The PDK used here is ASAP7 with modified .lib files: the timing, capacitance and power values were changed, while the .lef, .gds and wire RC files are unchanged. All results below are for the modified .lib, and differ from what the original PDK gives.

### config.mk
export PLATFORM = asap7
export DESIGN_NAME = skew_buffer
export DESIGN_NICKNAME = d
export VERILOG_FILES = /design/src/rtl/skew_pkg.sv /design/src/rtl/skew_lane.sv /design/src/rtl/skew_buffer.sv
export SDC_FILE = /design/constraint.sdc
export NUM_CORES = 2
export LEC_CHECK = 0
export BUFFER_PORTS_ARGS = -buffer_cell BUFx2_ASAP7_75t_R
export CORE_MARGIN = 1
export CORE_UTILIZATION = 25
export CORNER = TC
export DETAILED_ROUTE_END_ITERATION = 16
export GPL_ROUTABILITY_DRIVEN = 0
export PLACE_DENSITY = 0.4
export SYNTH_ARGS = -nofsm -noshare
export SYNTH_HDL_FRONTEND = slang
export SYNTH_HIERARCHICAL = 1
export SYNTH_MINIMUM_KEEP_SIZE = 0
export SYNTH_SLANG_ARGS = --single-unit
export TC_NLDM_LIB_FILES = /design/modified/asap7sc7p5t_AO_RVT_TT_nldm_211120.lib /design/modified/asap7sc7p5t_INVBUF_RVT_TT_nldm_220122.lib /design/modified/asap7sc7p5t_OA_RVT_TT_nldm_211120.lib /design/modified/asap7sc7p5t_SIMPLE_RVT_TT_nldm_211120.lib /design/modified/asap7sc7p5t_SEQ_RVT_TT_nldm_220123.lib
### constraint.sdc
# times in ps, capacitances in fF
create_clock -name clk -period 710 [get_ports clk]
set_input_delay 106.5 -clock clk [delete_from_list [all_inputs] [get_ports clk]]
set_output_delay 106.5 -clock clk [all_outputs]
set_load 0.5 [all_outputs]
### src/rtl/skew_pkg.sv
// rtl/skew_pkg.sv - shared mode type and per-lane delay rule for the skew buffer
//
// Purpose: holds the SKEW/DESKEW mode enum and delay_of(), which gives the
// delay of lane k in an n-lane buffer for a given mode.
// Ports: none (package).

package skew_pkg;

  typedef enum logic {
    SKEW   = 1'b0,
    DESKEW = 1'b1
  } mode_e;

  // SKEW staggers lanes so lane k trails lane 0 by k cycles; DESKEW is the
  // mirror image and realigns a previously skewed column.
  function automatic int delay_of(input int k, input int n, input mode_e mode);
    return (mode == SKEW) ? k : (n - 1 - k);
  endfunction

endpackage

### src/rtl/skew_lane.sv
// rtl/skew_lane.sv - one activation lane: register chain, valid bits, mode tap
//
// Purpose: delays one lane by delay_of(LANE, DEPTH+1, mode) accepted cycles.
// The full DEPTH-stage chain is always built so either mode's tap is present.
// Ports:
//   clk, rst       clock, asynchronous active-high reset
//   en             advance strobe; 0 holds every register
//   mode           active mode, selects the output tap
//   act_valid_i    input sample valid
//   act_i          input sample
//   act_o          delayed sample (zero for bubbles)
//   act_valid_o    valid travelling with act_o

module skew_lane
  import skew_pkg::*;
#(
  parameter int DATAWIDTH = 8,
  parameter int DEPTH     = 15,
  parameter int LANE      = 0
) (
  input  logic                 clk,
  input  logic                 rst,
  input  logic                 en,
  input  mode_e                mode,
  input  logic                 act_valid_i,
  input  logic [DATAWIDTH-1:0] act_i,
  output logic [DATAWIDTH-1:0] act_o,
  output logic                 act_valid_o
);

  localparam int D_SKEW   = delay_of(LANE, DEPTH + 1, SKEW);
  localparam int D_DESKEW = delay_of(LANE, DEPTH + 1, DESKEW);

  logic [DEPTH-1:0][DATAWIDTH-1:0] data_q;
  logic [DEPTH-1:0]                vld_q;
  logic [DATAWIDTH-1:0]            fill_data;

  // Bubbles are stored as zero so an idle pipe never leaks stale data.
  assign fill_data = act_valid_i ? act_i : '0;

  always_ff @(posedge clk or posedge rst) begin
    if (rst) begin
      data_q <= '0;
      vld_q  <= '0;
    end else if (en) begin
      data_q[0] <= fill_data;
      vld_q[0]  <= act_valid_i;
      for (int j = 1; j < DEPTH; j++) begin
        data_q[j] <= data_q[j-1];
        vld_q[j]  <= vld_q[j-1];
      end
    end
  end

  logic [DATAWIDTH-1:0] skew_data;
  logic [DATAWIDTH-1:0] deskew_data;
  logic                 skew_vld;
  logic                 deskew_vld;

  // A zero-delay tap bypasses the chain entirely; its valid is qualified by
  // en because a stalled cycle accepts nothing.
  if (D_SKEW == 0) begin : g_skew_comb
    assign skew_data = fill_data;
    assign skew_vld  = act_valid_i & en;
  end else begin : g_skew_reg
    assign skew_data = data_q[D_SKEW-1];
    assign skew_vld  = vld_q[D_SKEW-1];
  end

  if (D_DESKEW == 0) begin : g_deskew_comb
    assign deskew_data = fill_data;
    assign deskew_vld  = act_valid_i & en;
  end else begin : g_deskew_reg
    assign deskew_data = data_q[D_DESKEW-1];
    assign deskew_vld  = vld_q[D_DESKEW-1];
  end

  assign act_o       = (mode == SKEW) ? skew_data : deskew_data;
  assign act_valid_o = (mode == SKEW) ? skew_vld  : deskew_vld;

  // Middle lanes never tap the last stage in either mode; the stage is kept
  // so every lane has identical structure.
  logic unused_tail;
  assign unused_tail = ^{vld_q[DEPTH-1], data_q[DEPTH-1]};

endmodule

### src/rtl/skew_buffer.sv
// rtl/skew_buffer.sv - systolic-array activation skew/deskew buffer
//
// Purpose: delays each of N_SIZE lanes by its lane-dependent amount, tracks
// in-flight data with a drain counter and only allows mode switches when idle.
// Ports:
//   clk, rst       clock, asynchronous active-high reset
//   en             advance strobe; 0 stalls everything
//   mode_i         requested mode (0 SKEW, 1 DESKEW)
//   act_valid_i    input column valid
//   act_i          input column, one DATAWIDTH word per lane
//   act_o          delayed column
//   act_valid_o    per-lane valid
//   mode_o         active mode
//   busy_o         valid data still in flight
//   mode_err_o     one-cycle pulse per rejected mode change

module skew_buffer
  import skew_pkg::*;
#(
  parameter int DATAWIDTH = 8,
  parameter int N_SIZE    = 16
) (
  input  logic                             clk,
  input  logic                             rst,
  input  logic                             en,
  input  logic                             mode_i,
  input  logic                             act_valid_i,
  input  logic [N_SIZE-1:0][DATAWIDTH-1:0] act_i,
  output logic [N_SIZE-1:0][DATAWIDTH-1:0] act_o,
  output logic [N_SIZE-1:0]                act_valid_o,
  output logic                             mode_o,
  output logic                             busy_o,
  output logic                             mode_err_o
);

  localparam int DEPTH = N_SIZE - 1;
  localparam int CW    = $clog2(N_SIZE);

  mode_e           mode_q;
  mode_e           mode_req;
  logic [CW-1:0]   drain_q;
  logic            err_q;
  logic            busy;

  assign mode_req = mode_e'(mode_i);
  assign busy     = (drain_q != '0);

  // The longest lane delay is N_SIZE-1 accepted cycles, so reloading to that
  // value on every valid sample covers the slowest lane. Load beats decrement.
  always_ff @(posedge clk or posedge rst) begin
    if (rst) begin
      drain_q <= '0;
      mode_q  <= SKEW;
      err_q   <= 1'b0;
    end else begin
      err_q <= 1'b0;
      if (en && act_valid_i) begin
        drain_q <= CW'(N_SIZE - 1);
      end else if (en && busy) begin
        drain_q <= drain_q - 1'b1;
      end
      // Switching taps with data in flight would scramble it, and a valid
      // input always wins over a mode change on the same edge.
      if (mode_req != mode_q) begin
        if (busy || act_valid_i) begin
          err_q <= 1'b1;
        end else begin
          mode_q <= mode_req;
        end
      end
    end
  end

  for (genvar k = 0; k < N_SIZE; k++) begin : g_lane
    skew_lane #(
      .DATAWIDTH(DATAWIDTH),
      .DEPTH    (DEPTH),
      .LANE     (k)
    ) u_lane (
      .clk        (clk),
      .rst        (rst),
      .en         (en),
      .mode       (mode_q),
      .act_valid_i(act_valid_i),
      .act_i      (act_i[k]),
      .act_o      (act_o[k]),
      .act_valid_o(act_valid_o[k])
    );
  end

  assign mode_o     = mode_q;
  assign busy_o     = busy;
  assign mode_err_o = err_q;

endmodule

### asap7_excerpts/config.mk
# Some lines of asap7/config.mk
# The design's config.mk overrides what is set with ?=.
export DONT_USE_CELLS          = *x1p*_ASAP7* *xp*_ASAP7*
export DONT_USE_CELLS          += SDF* ICG*
export IO_PLACER_H             ?= M4
export IO_PLACER_V             ?= M5
export PLACE_DENSITY ?= 0.60
export MIN_ROUTING_LAYER       ?= M2
export MIN_CLK_ROUTING_LAYER   ?= M4
export MAX_ROUTING_LAYER       ?= M7
### asap7_excerpts/tech.lef
# Some lines of asap7/lef/asap7_tech_1x_201209.lef
LAYER M1
  TYPE ROUTING ;
  DIRECTION VERTICAL ;
  PITCH 0.036 ;
  WIDTH 0.018 ;
END M1
LAYER M2
  TYPE ROUTING ;
  DIRECTION HORIZONTAL ;
  WIDTH 0.018 ;
  PITCH 0.045 0.036 ;
END M2
LAYER M3
  TYPE ROUTING ;
  DIRECTION VERTICAL ;
  PITCH 0.036 ;
  WIDTH 0.018 ;
END M3
LAYER M4
  TYPE ROUTING ;
  DIRECTION HORIZONTAL ;
  PITCH 0.048 ;
  WIDTH 0.024 ;
END M4
LAYER M5
  TYPE ROUTING ;
  DIRECTION VERTICAL ;
  PITCH 0.048 ;
  WIDTH 0.024 ;
END M5
LAYER M6
  TYPE ROUTING ;
  DIRECTION HORIZONTAL ;
  PITCH 0.064 ;
  WIDTH 0.032 ;
END M6
LAYER M7
  TYPE ROUTING ;
  DIRECTION VERTICAL ;
  PITCH 0.064 ;
  WIDTH 0.032 ;
  TYPE ROUTING ;
  DIRECTION VERTICAL ;
END M7
# Some lines of asap7/lef/asap7sc7p5t_28_R_1x_220121a.lef
SITE asap7sc7p5t
  CLASS CORE ;
  SIZE 0.054 BY 0.270 ;
END asap7sc7p5t
### asap7_excerpts/setRC.tcl
# Some lines of asap7/setRC.tcl
# Resistance in kohm and capacitance in fF, per um of wire. Final timing uses extracted values instead.
set_layer_rc -layer M2 -resistance 4.62311E-02 -capacitance 1.84542E-01
set_layer_rc -layer M3 -resistance 3.63251E-02 -capacitance 1.53955E-01
set_layer_rc -layer M4 -resistance 2.03083E-02 -capacitance 1.89434E-01
set_layer_rc -layer M5 -resistance 1.93005E-02 -capacitance 1.71593E-01
set_layer_rc -layer M6 -resistance 1.18619E-02 -capacitance 1.76146E-01
set_layer_rc -layer M7 -resistance 1.25311E-02 -capacitance 1.47030E-01
set_wire_rc -signal -resistance 3.23151E-02 -capacitance 1.73323E-01
set_wire_rc -clock -resistance 5.13971E-02 -capacitance 1.44549E-01
### asap7_excerpts/modified/cells.lib
/* Modified .lib (not the original ASAP7 values) */
/* Excerpt of the modified library that the flow read. Cells: for some kinds of gate, the type with
   the most instances after synthesis. It also covers part of the worst setup path after layout.
   Delay tables are given for some arcs of that path, cut to the rows and columns near its slews and
   loads. Of an arc's conditions, only those that set its delay on the path are kept. The other
   tables are samples, cut to their first index points. All files have the units and conditions of
   the first. Other cells, attributes and tables are omitted. */
/* /design/modified/asap7sc7p5t_AO_RVT_TT_nldm_211120.lib (modified) */
library (asap7sc7p5t_AO_RVT_TT_nldm_211120) {
  delay_model : table_lookup;
  capacitive_load_unit (1,ff);
  leakage_power_unit : "1pW";
  time_unit : "1ps";
  voltage_unit : "1V";
  input_threshold_pct_fall : 50;
  input_threshold_pct_rise : 50;
  nom_voltage : 0.7;
  output_threshold_pct_fall : 50;
  output_threshold_pct_rise : 50;
  slew_lower_threshold_pct_fall : 10;
  slew_lower_threshold_pct_rise : 10;
  slew_upper_threshold_pct_fall : 90;
  slew_upper_threshold_pct_rise : 90;
  lu_table_template (delay_template_7x7_x1) {
    variable_1 : input_net_transition;
    variable_2 : total_output_net_capacitance;
  }
  power_lut_template (power_template_7x7_x1) {
    variable_1 : input_transition_time;
    variable_2 : total_output_net_capacitance;
  }
  cell (AOI21x1_ASAP7_75t_R) {
    area : 0.11664;
    leakage_power () {
      value : 83.7929;
    }
    pin (Y) {
      direction : output;
      function : "(!A1 * !B) + (!A2 * !B)";
      max_capacitance : 23.04;
      timing () {
        related_pin : "A1";
        timing_sense : negative_unate;
        timing_type : combinational;
        cell_rise (delay_template_7x7_x1) {
          index_1 ("5, 10");
          index_2 ("0.36, 0.72");
          values ( \
            "11.2669, 13.3739", \
            "12.9866, 15.0737" \
          );
        }
      }
      internal_power () {
        related_pin : "B";
        when : "(!A1 * !A2)";
        rise_power (power_template_7x7_x1) {
          index_1 ("5, 10, 20");
          index_2 ("0.36, 0.72");
          values ( \
            "0.466729, 0.473991", \
            "0.456158, 0.465191", \
            "0.455676, 0.455564" \
          );
        }
      }
    }
    pin (A1) {
      direction : input;
      capacitance : 1.1904;
    }
    pin (A2) {
      direction : input;
      capacitance : 1.03072;
    }
    pin (B) {
      direction : input;
      capacitance : 1.21378;
    }
  }
}
/* /design/modified/asap7sc7p5t_INVBUF_RVT_TT_nldm_220122.lib (modified) */
library (asap7sc7p5t_INVBUF_RVT_TT_nldm_211120) {
  lu_table_template (delay_template_7x7_x1) {
    variable_1 : input_net_transition;
    variable_2 : total_output_net_capacitance;
  }
  cell (BUFx12f_ASAP7_75t_R) {
    area : 0.26244;
    pin (Y) {
      direction : output;
      function : "A";
      max_capacitance : 368.64;
      timing () {
        related_pin : "A";
        timing_sense : positive_unate;
        timing_type : combinational;
        cell_fall (delay_template_7x7_x1) {
          index_1 ("20, 40, 80, 160");
          index_2 ("5.76, 11.52, 23.04");
          values ( \
            "36.7582, 40.7672, 47.4475", \
            "46.901, 51.0423, 57.9073", \
            "60.7888, 65.2683, 72.4419", \
            "79.7574, 84.6954, 92.541" \
          );
        }
      }
    }
    pin (A) {
      direction : input;
      capacitance : 2.06173;
    }
  }
  cell (BUFx2_ASAP7_75t_R) {
    area : 0.0729;
    leakage_power () {
      value : 65.4845;
    }
    pin (Y) {
      direction : output;
      function : "A";
      max_capacitance : 92.16;
      timing () {
        related_pin : "A";
        timing_sense : positive_unate;
        timing_type : combinational;
        cell_rise (delay_template_7x7_x1) {
          index_1 ("20, 40, 80");
          index_2 ("1.44, 2.88, 5.76");
          values ( \
            "37.7531, 43.3755, 53.6097", \
            "46.9695, 52.768, 63.1089", \
            "59.4583, 65.4296, 75.8455" \
          );
        }
      }
    }
    pin (A) {
      direction : input;
      capacitance : 0.470166;
    }
  }
  cell (BUFx6f_ASAP7_75t_R) {
    area : 0.1458;
    pin (Y) {
      direction : output;
      function : "A";
      max_capacitance : 184.32;
      timing () {
        related_pin : "A";
        timing_sense : positive_unate;
        timing_type : combinational;
        cell_rise (delay_template_7x7_x1) {
          index_1 ("10, 20, 40, 80");
          index_2 ("11.52, 23.04");
          values ( \
            "39.2615, 52.7707", \
            "44.8343, 58.3314", \
            "53.5129, 67.0776", \
            "65.3925, 78.9747" \
          );
        }
      }
    }
    pin (A) {
      direction : input;
      capacitance : 1.05853;
    }
  }
  cell (INVx1_ASAP7_75t_R) {
    area : 0.04374;
    leakage_power () {
      value : 31.7185;
    }
    pin (Y) {
      direction : output;
      function : "!A";
      max_capacitance : 46.08;
    }
    pin (A) {
      direction : input;
      capacitance : 0.638526;
    }
  }
  cell (INVx8_ASAP7_75t_R) {
    area : 0.1458;
    pin (Y) {
      direction : output;
      function : "!A";
      max_capacitance : 368.64;
      timing () {
        related_pin : "A";
        timing_sense : negative_unate;
        timing_type : combinational;
        cell_fall (delay_template_7x7_x1) {
          index_1 ("10, 20, 40, 80");
          index_2 ("11.52, 23.04");
          values ( \
            "15.1363, 22.3745", \
            "19.7232, 27.4578", \
            "26.1463, 36.5619", \
            "34.6224, 48.9821" \
          );
        }
      }
    }
    pin (A) {
      direction : input;
      capacitance : 4.74889;
    }
  }
}
/* /design/modified/asap7sc7p5t_OA_RVT_TT_nldm_211120.lib (modified) */
library (asap7sc7p5t_OA_RVT_TT_nldm_211120) {
  lu_table_template (delay_template_7x7_x1) {
    variable_1 : input_net_transition;
    variable_2 : total_output_net_capacitance;
  }
  cell (OA21x2_ASAP7_75t_R) {
    area : 0.10206;
    leakage_power () {
      value : 80.0199;
    }
    pin (Y) {
      direction : output;
      function : "(A1 * B) + (A2 * B)";
      max_capacitance : 92.16;
      timing () {
        related_pin : "B";
        timing_sense : positive_unate;
        timing_type : combinational;
        when : "(A1 * !A2)";
        cell_rise (delay_template_7x7_x1) {
          index_1 ("10, 20, 40");
          index_2 ("1.44, 2.88, 5.76");
          values ( \
            "27.3029, 31.6773, 39.285", \
            "30.0266, 34.394, 41.9878", \
            "34.8613, 39.2818, 46.9422" \
          );
        }
      }
    }
    pin (A1) {
      direction : input;
      capacitance : 0.576871;
    }
    pin (A2) {
      direction : input;
      capacitance : 0.608287;
    }
    pin (B) {
      direction : input;
      capacitance : 0.59556;
    }
  }
}
/* /design/modified/asap7sc7p5t_SIMPLE_RVT_TT_nldm_211120.lib (modified) */
library (asap7sc7p5t_SIMPLE_RVT_TT_nldm_211120) {
  lu_table_template (delay_template_7x7_x1) {
    variable_1 : input_net_transition;
    variable_2 : total_output_net_capacitance;
  }
  power_lut_template (power_template_7x7_x1) {
    variable_1 : input_transition_time;
    variable_2 : total_output_net_capacitance;
  }
  cell (AND2x2_ASAP7_75t_R) {
    area : 0.08748;
    leakage_power () {
      value : 101.854;
    }
    pin (Y) {
      direction : output;
      function : "(A * B)";
      max_capacitance : 92.16;
      timing () {
        related_pin : "A";
        timing_sense : positive_unate;
        timing_type : combinational;
        cell_rise (delay_template_7x7_x1) {
          index_1 ("5, 10");
          index_2 ("1.44, 2.88");
          values ( \
            "26.2929, 31.1413", \
            "27.9319, 32.7657" \
          );
        }
      }
      internal_power () {
        related_pin : "B";
        rise_power (power_template_7x7_x1) {
          index_1 ("5, 10");
          index_2 ("1.44, 2.88");
          values ( \
            "0.211867, 0.221459", \
            "0.207775, 0.217262" \
          );
        }
      }
    }
    pin (A) {
      direction : input;
      capacitance : 0.488159;
    }
    pin (B) {
      direction : input;
      capacitance : 0.531585;
    }
  }
  cell (NAND2x1_ASAP7_75t_R) {
    area : 0.08748;
    leakage_power () {
      value : 71.1637;
    }
    pin (Y) {
      direction : output;
      function : "(!A) + (!B)";
      max_capacitance : 46.08;
      timing () {
        related_pin : "B";
        timing_sense : negative_unate;
        timing_type : combinational;
        cell_rise (delay_template_7x7_x1) {
          index_1 ("10, 20");
          index_2 ("0.72, 1.44, 2.88");
          values ( \
            "10.8733, 14.0904, 20.3753", \
            "14.24, 17.9545, 24.2371" \
          );
        }
      }
    }
    pin (A) {
      direction : input;
      capacitance : 0.831754;
    }
    pin (B) {
      direction : input;
      capacitance : 0.831878;
    }
  }
  cell (NOR2x1_ASAP7_75t_R) {
    area : 0.08748;
    leakage_power () {
      value : 50.0583;
    }
    pin (Y) {
      direction : output;
      function : "(!A * !B)";
      max_capacitance : 46.08;
      timing () {
        related_pin : "A";
        timing_sense : negative_unate;
        timing_type : combinational;
        cell_rise (delay_template_7x7_x1) {
          index_1 ("5, 10, 20");
          index_2 ("0.72, 1.44, 2.88");
          values ( \
            "15.2887, 19.9104, 29.0153", \
            "17.7655, 22.4238, 31.576", \
            "21.6981, 26.8815, 36.0828" \
          );
        }
      }
    }
    pin (A) {
      direction : input;
      capacitance : 0.911238;
    }
    pin (B) {
      direction : input;
      capacitance : 0.925634;
    }
  }
  cell (OR3x1_ASAP7_75t_R) {
    area : 0.08748;
    leakage_power () {
      value : 80.0171;
    }
    pin (Y) {
      direction : output;
      function : "(A) + (B) + (C)";
      max_capacitance : 46.08;
      timing () {
        related_pin : "A";
        timing_sense : positive_unate;
        timing_type : combinational;
        cell_rise (delay_template_7x7_x1) {
          index_1 ("5, 10, 20");
          index_2 ("0.72, 1.44, 2.88");
          values ( \
            "14.103, 17.3469, 23.5115", \
            "15.8792, 19.117, 25.2914", \
            "18.9267, 22.1723, 28.3535" \
          );
        }
      }
    }
    pin (A) {
      direction : input;
      capacitance : 0.455462;
    }
    pin (B) {
      direction : input;
      capacitance : 0.425858;
    }
    pin (C) {
      direction : input;
      capacitance : 0.426078;
    }
  }
  cell (TIEHIx1_ASAP7_75t_R) {
    area : 0.04374;
    leakage_power () {
      value : 0.762845;
    }
    pin (H) {
      direction : output;
      function : "1";
    }
  }
  cell (XNOR2x2_ASAP7_75t_R) {
    area : 0.16038;
    leakage_power () {
      value : 118.269;
    }
    pin (Y) {
      direction : output;
      function : "(A * B) + (!A * !B)";
      max_capacitance : 92.16;
      timing () {
        related_pin : "A";
        timing_sense : positive_unate;
        timing_type : combinational;
        when : "B";
        cell_rise (delay_template_7x7_x1) {
          index_1 ("5, 10, 20");
          index_2 ("1.44, 2.88, 5.76");
          values ( \
            "23.4613, 27.4207, 34.2203", \
            "24.6983, 28.6572, 35.4582", \
            "27.1069, 31.0527, 37.8284" \
          );
        }
      }
    }
    pin (A) {
      direction : input;
      capacitance : 0.982382;
    }
    pin (B) {
      direction : input;
      capacitance : 0.949751;
    }
  }
}
/* /design/modified/asap7sc7p5t_SEQ_RVT_TT_nldm_220123.lib (modified) */
library (asap7sc7p5t_SEQ_RVT_TT_nldm_220123) {
  lu_table_template (delay_template_7x7) {
    variable_1 : input_net_transition;
    variable_2 : total_output_net_capacitance;
  }
  power_lut_template (passive_power_template_7x1) {
    variable_1 : input_transition_time;
  }
  cell (DFFASRHQNx1_ASAP7_75t_R) {
    area : 0.37908;
    leakage_power () {
      value : 248.157;
    }
    pin (QN) {
      direction : output;
      function : "IQN";
      max_capacitance : 46.08;
      timing () {
        related_pin : "CLK";
        timing_sense : non_unate;
        timing_type : rising_edge;
        cell_rise (delay_template_7x7) {
          index_1 ("20, 40");
          index_2 ("0.72, 1.44, 2.88");
          values ( \
            "85.1128, 92.9681, 105.842", \
            "93.5373, 101.369, 114.259" \
          );
        }
      }
    }
    pin (CLK) {
      direction : input;
      capacitance : 0.407351;
      internal_power () {
        when : "(!D * !RESETN * !SETN * !QN)";
        rise_power (passive_power_template_7x1) {
          index_1 ("5, 10, 20");
          values ( \
            "0.38717, 0.382957, 0.375881" \
          );
        }
      }
    }
    pin (D) {
      direction : input;
      capacitance : 0.494278;
    }
    pin (RESETN) {
      direction : input;
      capacitance : 0.651015;
    }
    pin (SETN) {
      direction : input;
      capacitance : 0.949916;
    }
    ff (IQN,IQNN) {
      clear : "!SETN";
      clocked_on : "CLK";
      next_state : "!D";
      preset : "!RESETN";
    }
  }
}
# results with the modified .lib
=== Word-level counts from Yosys, hierarchy flattened ===
Cells that the tools add are included.

* Add/sub/neg operators: 1
* Multiply operators: 0
* Divide/modulo/power cells: 0
* Magnitude comparators: 0
* Equal/unequal tests: 1
* Shifts and indexed selects: 0
* Multiplexer cells: 52
* Bitwise operators: 2
* Reductions and logical operators: 6

{| class="wikitable"
|+ Operator list
! operator !! count
|-
| $mux W8 || 32
|-
| $mux W1 || 18
|-
| $mux W4 || 2
|-
| $reduce_bool A4 Y1 || 1
|-
| $sub A4 B1 Y4 const B || 1
|-
| $logic_and A1 B1 Y1 || 2
|-
| $reduce_and A2 Y1 || 1
|-
| $reduce_bool A2 Y1 || 1
|-
| $and A1 B1 Y1 || 1
|-
| $logic_or A1 B1 Y1 || 1
|-
| $ne A1 B1 Y1 || 1
|-
| $not A1 Y1 || 1
|}

* Register bits after elaboration: 1,662
* Latch bits: 0
* Memory bits (writable): 0
* Bits in read-only memories: 0
* Input bits: 133
* Output and inout port bits: 147
* Logic and storage cells: 265
* Memories kept: 0

=== Depth between registers and ports, before layout ===
* Word-level depth: 4
* Depth in mapped cells: 5
* Mapped depth without buffers: 4

=== Cells and area by module ===
Netlist, hierarchy kept.

{| class="wikitable"
|+ By module, submodules not included
! module !! instances !! cells an instance !! area an instance (sq um)
|-
| skew_lane (g_lane[15].u_lane) || 1 || 481 || 83.864
|-
| skew_lane (g_lane[0].u_lane) || 1 || 482 || 83.762
|-
| skew_lane (g_lane[14].u_lane) || 1 || 443 || 78.674
|-
| skew_lane (g_lane[1].u_lane) || 1 || 435 || 77.799
|-
| skew_lane (g_lane[2].u_lane) || 1 || 413 || 72.550
|-
| skew_lane (g_lane[13].u_lane) || 1 || 413 || 72.419
|-
| skew_lane (g_lane[12].u_lane) || 1 || 384 || 67.695
|-
| skew_lane (g_lane[3].u_lane) || 1 || 383 || 67.301
|-
| skew_lane (g_lane[11].u_lane) || 1 || 354 || 61.936
|-
| skew_lane (g_lane[4].u_lane) || 1 || 354 || 61.440
|-
| skew_lane (g_lane[10].u_lane) || 1 || 325 || 56.279
|-
| skew_lane (g_lane[5].u_lane) || 1 || 324 || 55.987
|-
| skew_lane (g_lane[9].u_lane) || 1 || 295 || 51.117
|-
| skew_lane (g_lane[6].u_lane) || 1 || 295 || 50.636
|-
| 3 more rows || n/a || n/a || n/a
|}

=== Least setup slack after synthesis ===
No wires, ideal clock.

* Path kind: flip-flop to output port
* Start point: reg mode_q (netlist: mode_o)
* End point: out act_o[11] (netlist bit)
* Arrival: 373.2 ps
* Required time: 603.5 ps
* Setup slack: 230.3 ps
* Cell stages (with the launch flop): 5
* Path buffers: 2
* Cell sequence: DFFASRHQNx1 > INVx1 > BUFx2 > BUFx2 > OA21x2

{| class="wikitable"
|+ RTL lines
! item !! RTL line !! text
|-
| start, declared || skew_buffer.sv:39 || <nowiki>mode_e mode_q;</nowiki>
|-
| start signal, assigned || skew_buffer.sv:68 || <nowiki>mode_q <= mode_req;</nowiki>
|-
| end, declared || skew_buffer.sv:29 || <nowiki>output logic [N_SIZE-1:0][DATAWIDTH-1:0] act_o,</nowiki>
|}

=== Use of the excerpt's cells after synthesis ===
{| class="wikitable"
|+ Cells by type
! library cell !! count !! total area (sq um)
|-
| DFFASRHQNx1 || 1,662 || 630.031
|-
| AND2x2 || 1,082 || 94.653
|-
| AOI21x1 || 1,069 || 124.688
|-
| OA21x2 || 588 || 60.011
|-
| NAND2x1 || 588 || 51.438
|-
| INVx1 || 356 || 15.571
|-
| BUFx2 || 147 || 10.716
|-
| BUFx6f || 42 || 6.124
|-
| TIEHIx1 || 17 || 0.744
|-
| BUFx12f || 12 || 3.149
|-
| NOR2x1 || 3 || 0.262
|-
| XNOR2x2 || 1 || 0.160
|-
| OR3x1 || 1 || 0.087
|-
| types not in the excerpt (11) || 378 || 39.468
|-
| total || 5,946 || 1,037.105
|}

=== Worst setup path after layout, arc by arc ===
Extracted parasitics: loads include the wires, and delays are computed at the effective capacitance, not at the whole load.

* Path kind: flip-flop to output port
* Clock arrival at the launching flip-flop: 216.8 ps

{| class="wikitable"
|+ Arcs
! library cell !! arc !! edge in and out !! input wire delay (ps) !! input transition (ps) !! load capacitance (fF) !! cell delay (ps) !! output arrival (ps)
|-
| DFFASRHQNx1 || CLK -> QN || rise -> rise || 0.0 || 24.7 || 1.07 || 90.9 || 307.7
|-
| BUFx6f || A -> Y || rise -> rise || 0.0 || 33.7 || 11.78 || 50.2 || 358.0
|-
| INVx8 || A -> Y || rise -> fall || 0.6 || 38.8 || 20.12 || 29.3 || 387.8
|-
| BUFx12f || A -> Y || fall -> fall || 4.4 || 49.1 || 15.00 || 53.0 || 445.2
|-
| BUFx12f || A -> Y || fall -> fall || 2.4 || 30.5 || 5.35 || 41.6 || 489.2
|-
| NAND2x1 || B -> Y || fall -> rise || 1.0 || 15.6 || 1.01 || 14.1 || 504.3
|-
| OA21x2 || B -> Y || rise -> rise || 0.1 || 28.6 || 4.92 || 40.6 || 545.1
|-
| BUFx2 || A -> Y || rise -> rise || 3.2 || 35.8 || 0.68 || 42.0 || 590.3
|}

* Arrival: 590.3 ps
* Required time: 603.5 ps
* Setup slack: 13.2 ps

# results with the modified .lib
==> results.cfg <==
[clock_tree]
root_buffer = BUFx16f
cts-htree-levels = 3
cts.sinks = 1662
cts_buffers = 110
insertion_delay_ps = 223
cts_tree = done
cts.clk_slew.worst_paths_ps = 26
clock_path_buffers = 4

[critical_path]
worstPathMaxFanout = 7
worst_path_largest_cell_delay_ps = 91
cp-start-kind = flop
required_ps = 604
crit_arrival_ps = 590
crit_slowest_cell = DFFASRHQNx1
crit_chain = BUFx6f, INVx8, BUFx12f, BUFx12f, NAND2x1, OA21x2, BUFx2
crit_top_cell = BUFx12f
crit_type = reg -> out
setup.worst_path.end_class = primary output

[detailed_routing]
vias_per_cell = 6.59
drt_iter0_markers = 1125
wl_m2_um = 9360
antenna_left = 0
detail_route.wl_per_cell_um = 2.21
dr.pass1.iters = 4
num_vias = 60622
routed_wl_um = 20300
wl_m4_um = 1090
drc_errors = 0
wl_m3_um = 9450

[yosys]
syn_inst = 5946
synth_warnings = 48
yosysSeqAreaShare = 0.607
synthesis.area_mm2 = 0.00104
ys_ff_latch = 1662
ys_types = 24
syn_area_per_cell_um2 = 0.174

[global_route]
use_m4 = 0.0118
grt_busiest_layer = M2
first_global_vias = 57059
grt-ovfl-total = 0
track_usage = 0.0547
grt_max_degree = 109
groute.layer.m3.usage = 0.106
use_m2 = 0.143
grt_first_pass_wirelength_um = 31900

[cells_and_area]
syn2layout_area_growth_pct = 20.1
fin_nets = 8537
layout-drive-gt1-share = 0.356
layout.cell_area.non_filler_mm2 = 0.00125
diodes = 0

[outcome]
status = finished, final reports clean

[sta]
setup_viol = 0
maxSlewViolCount = 0
worstMarginPinSlew_ps = 262
min_period_over_period = 0.981
post-route-min-period_ps = 697
rsz0062_at_grt = true
fin_setup_tns_ps = 0
hold_viol = 0
slew_headroom = 0.181
max_freq_mhz = 1440
fin_skew_ps = 19.2

[flow_run]
drv_cap = 0

[place]
place.port_buffers = 279
post-dp-hpwl_um = 12700
placedInstanceArea_mm2 = 0.00114

[pwr]
vdd_drop_max_v = 0.00403
p_per_area_mw_per_mm2 = 8090
p_leak_uw = 0.605

[die]
rows = 238
start_util = 0.251
die_h_um = 66.4
core_mm2 = 0.00414
io-pin-count = 280
dieArea_mm2 = 0.00441
die_w_um = 66.4

[hold_path]
hold_path_class = in -> reg
[what timing repair did]
action	CTS	global route
setup buffers	10	0
pin swaps	2	0
endpoints found under the setup margin	143	132
hold endpoints to repair	284	1
gates resized for setup	87	20
gates cloned	6	2
hold buffers	611	1
[routing by layer]
layer,vias to the layer above,share of wire
M7,-,0
M6,0,0
M3,1523,0.47
M1,22370,-
M5,0,0.021
M2,36427,0.46
M4,302,0.054
[sequential cells by signal (all words and copies together) (netlist names)]
signal	flops
g_lane.u_lane/data_q	1232
g_lane.u_lane/vld_q	184
g_lane.u_lane/deskew_data	120
g_lane.u_lane/skew_data	120
drain_q	4
mode_err_o	1
mode_o	1
[critical path, delay by kind of cell, from the launching register on]
kind                   cells  cell delay, ps
AO/OA/AOI/OAI              1              41
AND/OR/NAND/NOR            1              14
buffers and inverters      5             216
flip-flops                 1              91
[cells in the final DEF (no fill, tap or decap), types with 10 or more instances in the layout]
cell type	instances
DFFASRHQNx1	1662
TIEHIx1	1662
AND2x2	1082
AOI21x1	1069
BUFx2	879
OA21x2	588
NAND2x1	578
INVx1	337
BUFx6f	107
BUFx24	104
AO22x1	81
BUFx3	73
AO21x1	40
AND3x1	34
AO22x2	31
INVx3	28
INVx2	27
BUFx8	25
BUFx16f	17
BUFx12f	14
INVx8	13
NAND2x2	10
[power by group]
part	total (uW)	internal [uW]	switching, uW
Combinational	1320	789	526
Clock	4200	3240	957
Sequential	4560	4280	272
[cell type report]
cell class	instances	area, um^2
clock buffers	152	54.3
clock inverters	43	3.34
fillers	18358	2890
inverters	373	18.5
multi-input cells	3521	354
flip-flops and latches	1662	630
well taps	716	20.9
tie cells	1662	72.7
repair buffers	1073	91.5
repair inverters	1	0.146
[synthesized netlist by cell type, drive strengths merged]
master	instances	area (um^2)
NAND2	588	51.4
AOI21	1069	125
OR3	1	0.0875
INV	373	16.6
XNOR2	1	0.160
DFFASRHQN	1662	630
AND4	1	0.117
TIEHI	17	0.744
OA21	588	60.0
NOR2	3	0.262
OA211	1	0.117
AND3	34	2.97
AND2	1083	94.8
AO21	40	3.50
BUF	373	36.4
AO22	112	15.1
[cell families after synthesis]
family	count (synthesis)	share of synthesized area
buffers and inverters	746	0.0511
other	17	0.000717
DFF	1662	0.607
xor gates and xnor gates	1	0.000155
AOI/OAI and AO/OA	1810	0.196
and+or+nand+nor	1710	0.144
[through the flow]
stage	utilization	hold slack, ps	total power (uW)	std cells	setup WS (ps)
after floorplan	-	83.0	5710	7591	141
after global placement	0.275	84.9	5880	8376	112
after detailed placement	0.275	85.7	5890	8376	111
after CTS	0.301	0.223	10200	9198	-39.7
after global routing	0.301	20.0	10300	9203	-39.5
final	0.301	42.1	10100	9203	13.2
[worst paths after layout]
| check | start | endpoint | slack [ps] | cells past startpoint |
|---|---|---|---|---|
| worst max-delay path | mode_o$_DFFE_PP0P_ | act_o[76] | 13 | 7 |
| worst min-delay path | act_i[53] | g_lane[6].u_lane/data_q[5]$_DFFE_PP0P_ | 42 | 6 |
| worst max register to register | mode_o$_DFFE_PP0P_ | mode_o$_DFFE_PP0P_ | 350 | 6 |
| worst min register to register | g_lane[6].u_lane/data_q[25]$_DFFE_PP0P_ | g_lane[6].u_lane/data_q[25]$_DFFE_PP0P_ | 84 | 1 |
| max in group asynchronous | rst | g_lane[15].u_lane/data_q[8]$_DFFE_PP0P_ | 439 | 5 |
| min in group asynchronous | rst | g_lane[14].u_lane/data_q[29]$_DFFE_PP0P_ | 43 | 4 |
Note: power is estimated with default switching activity, not from simulation.
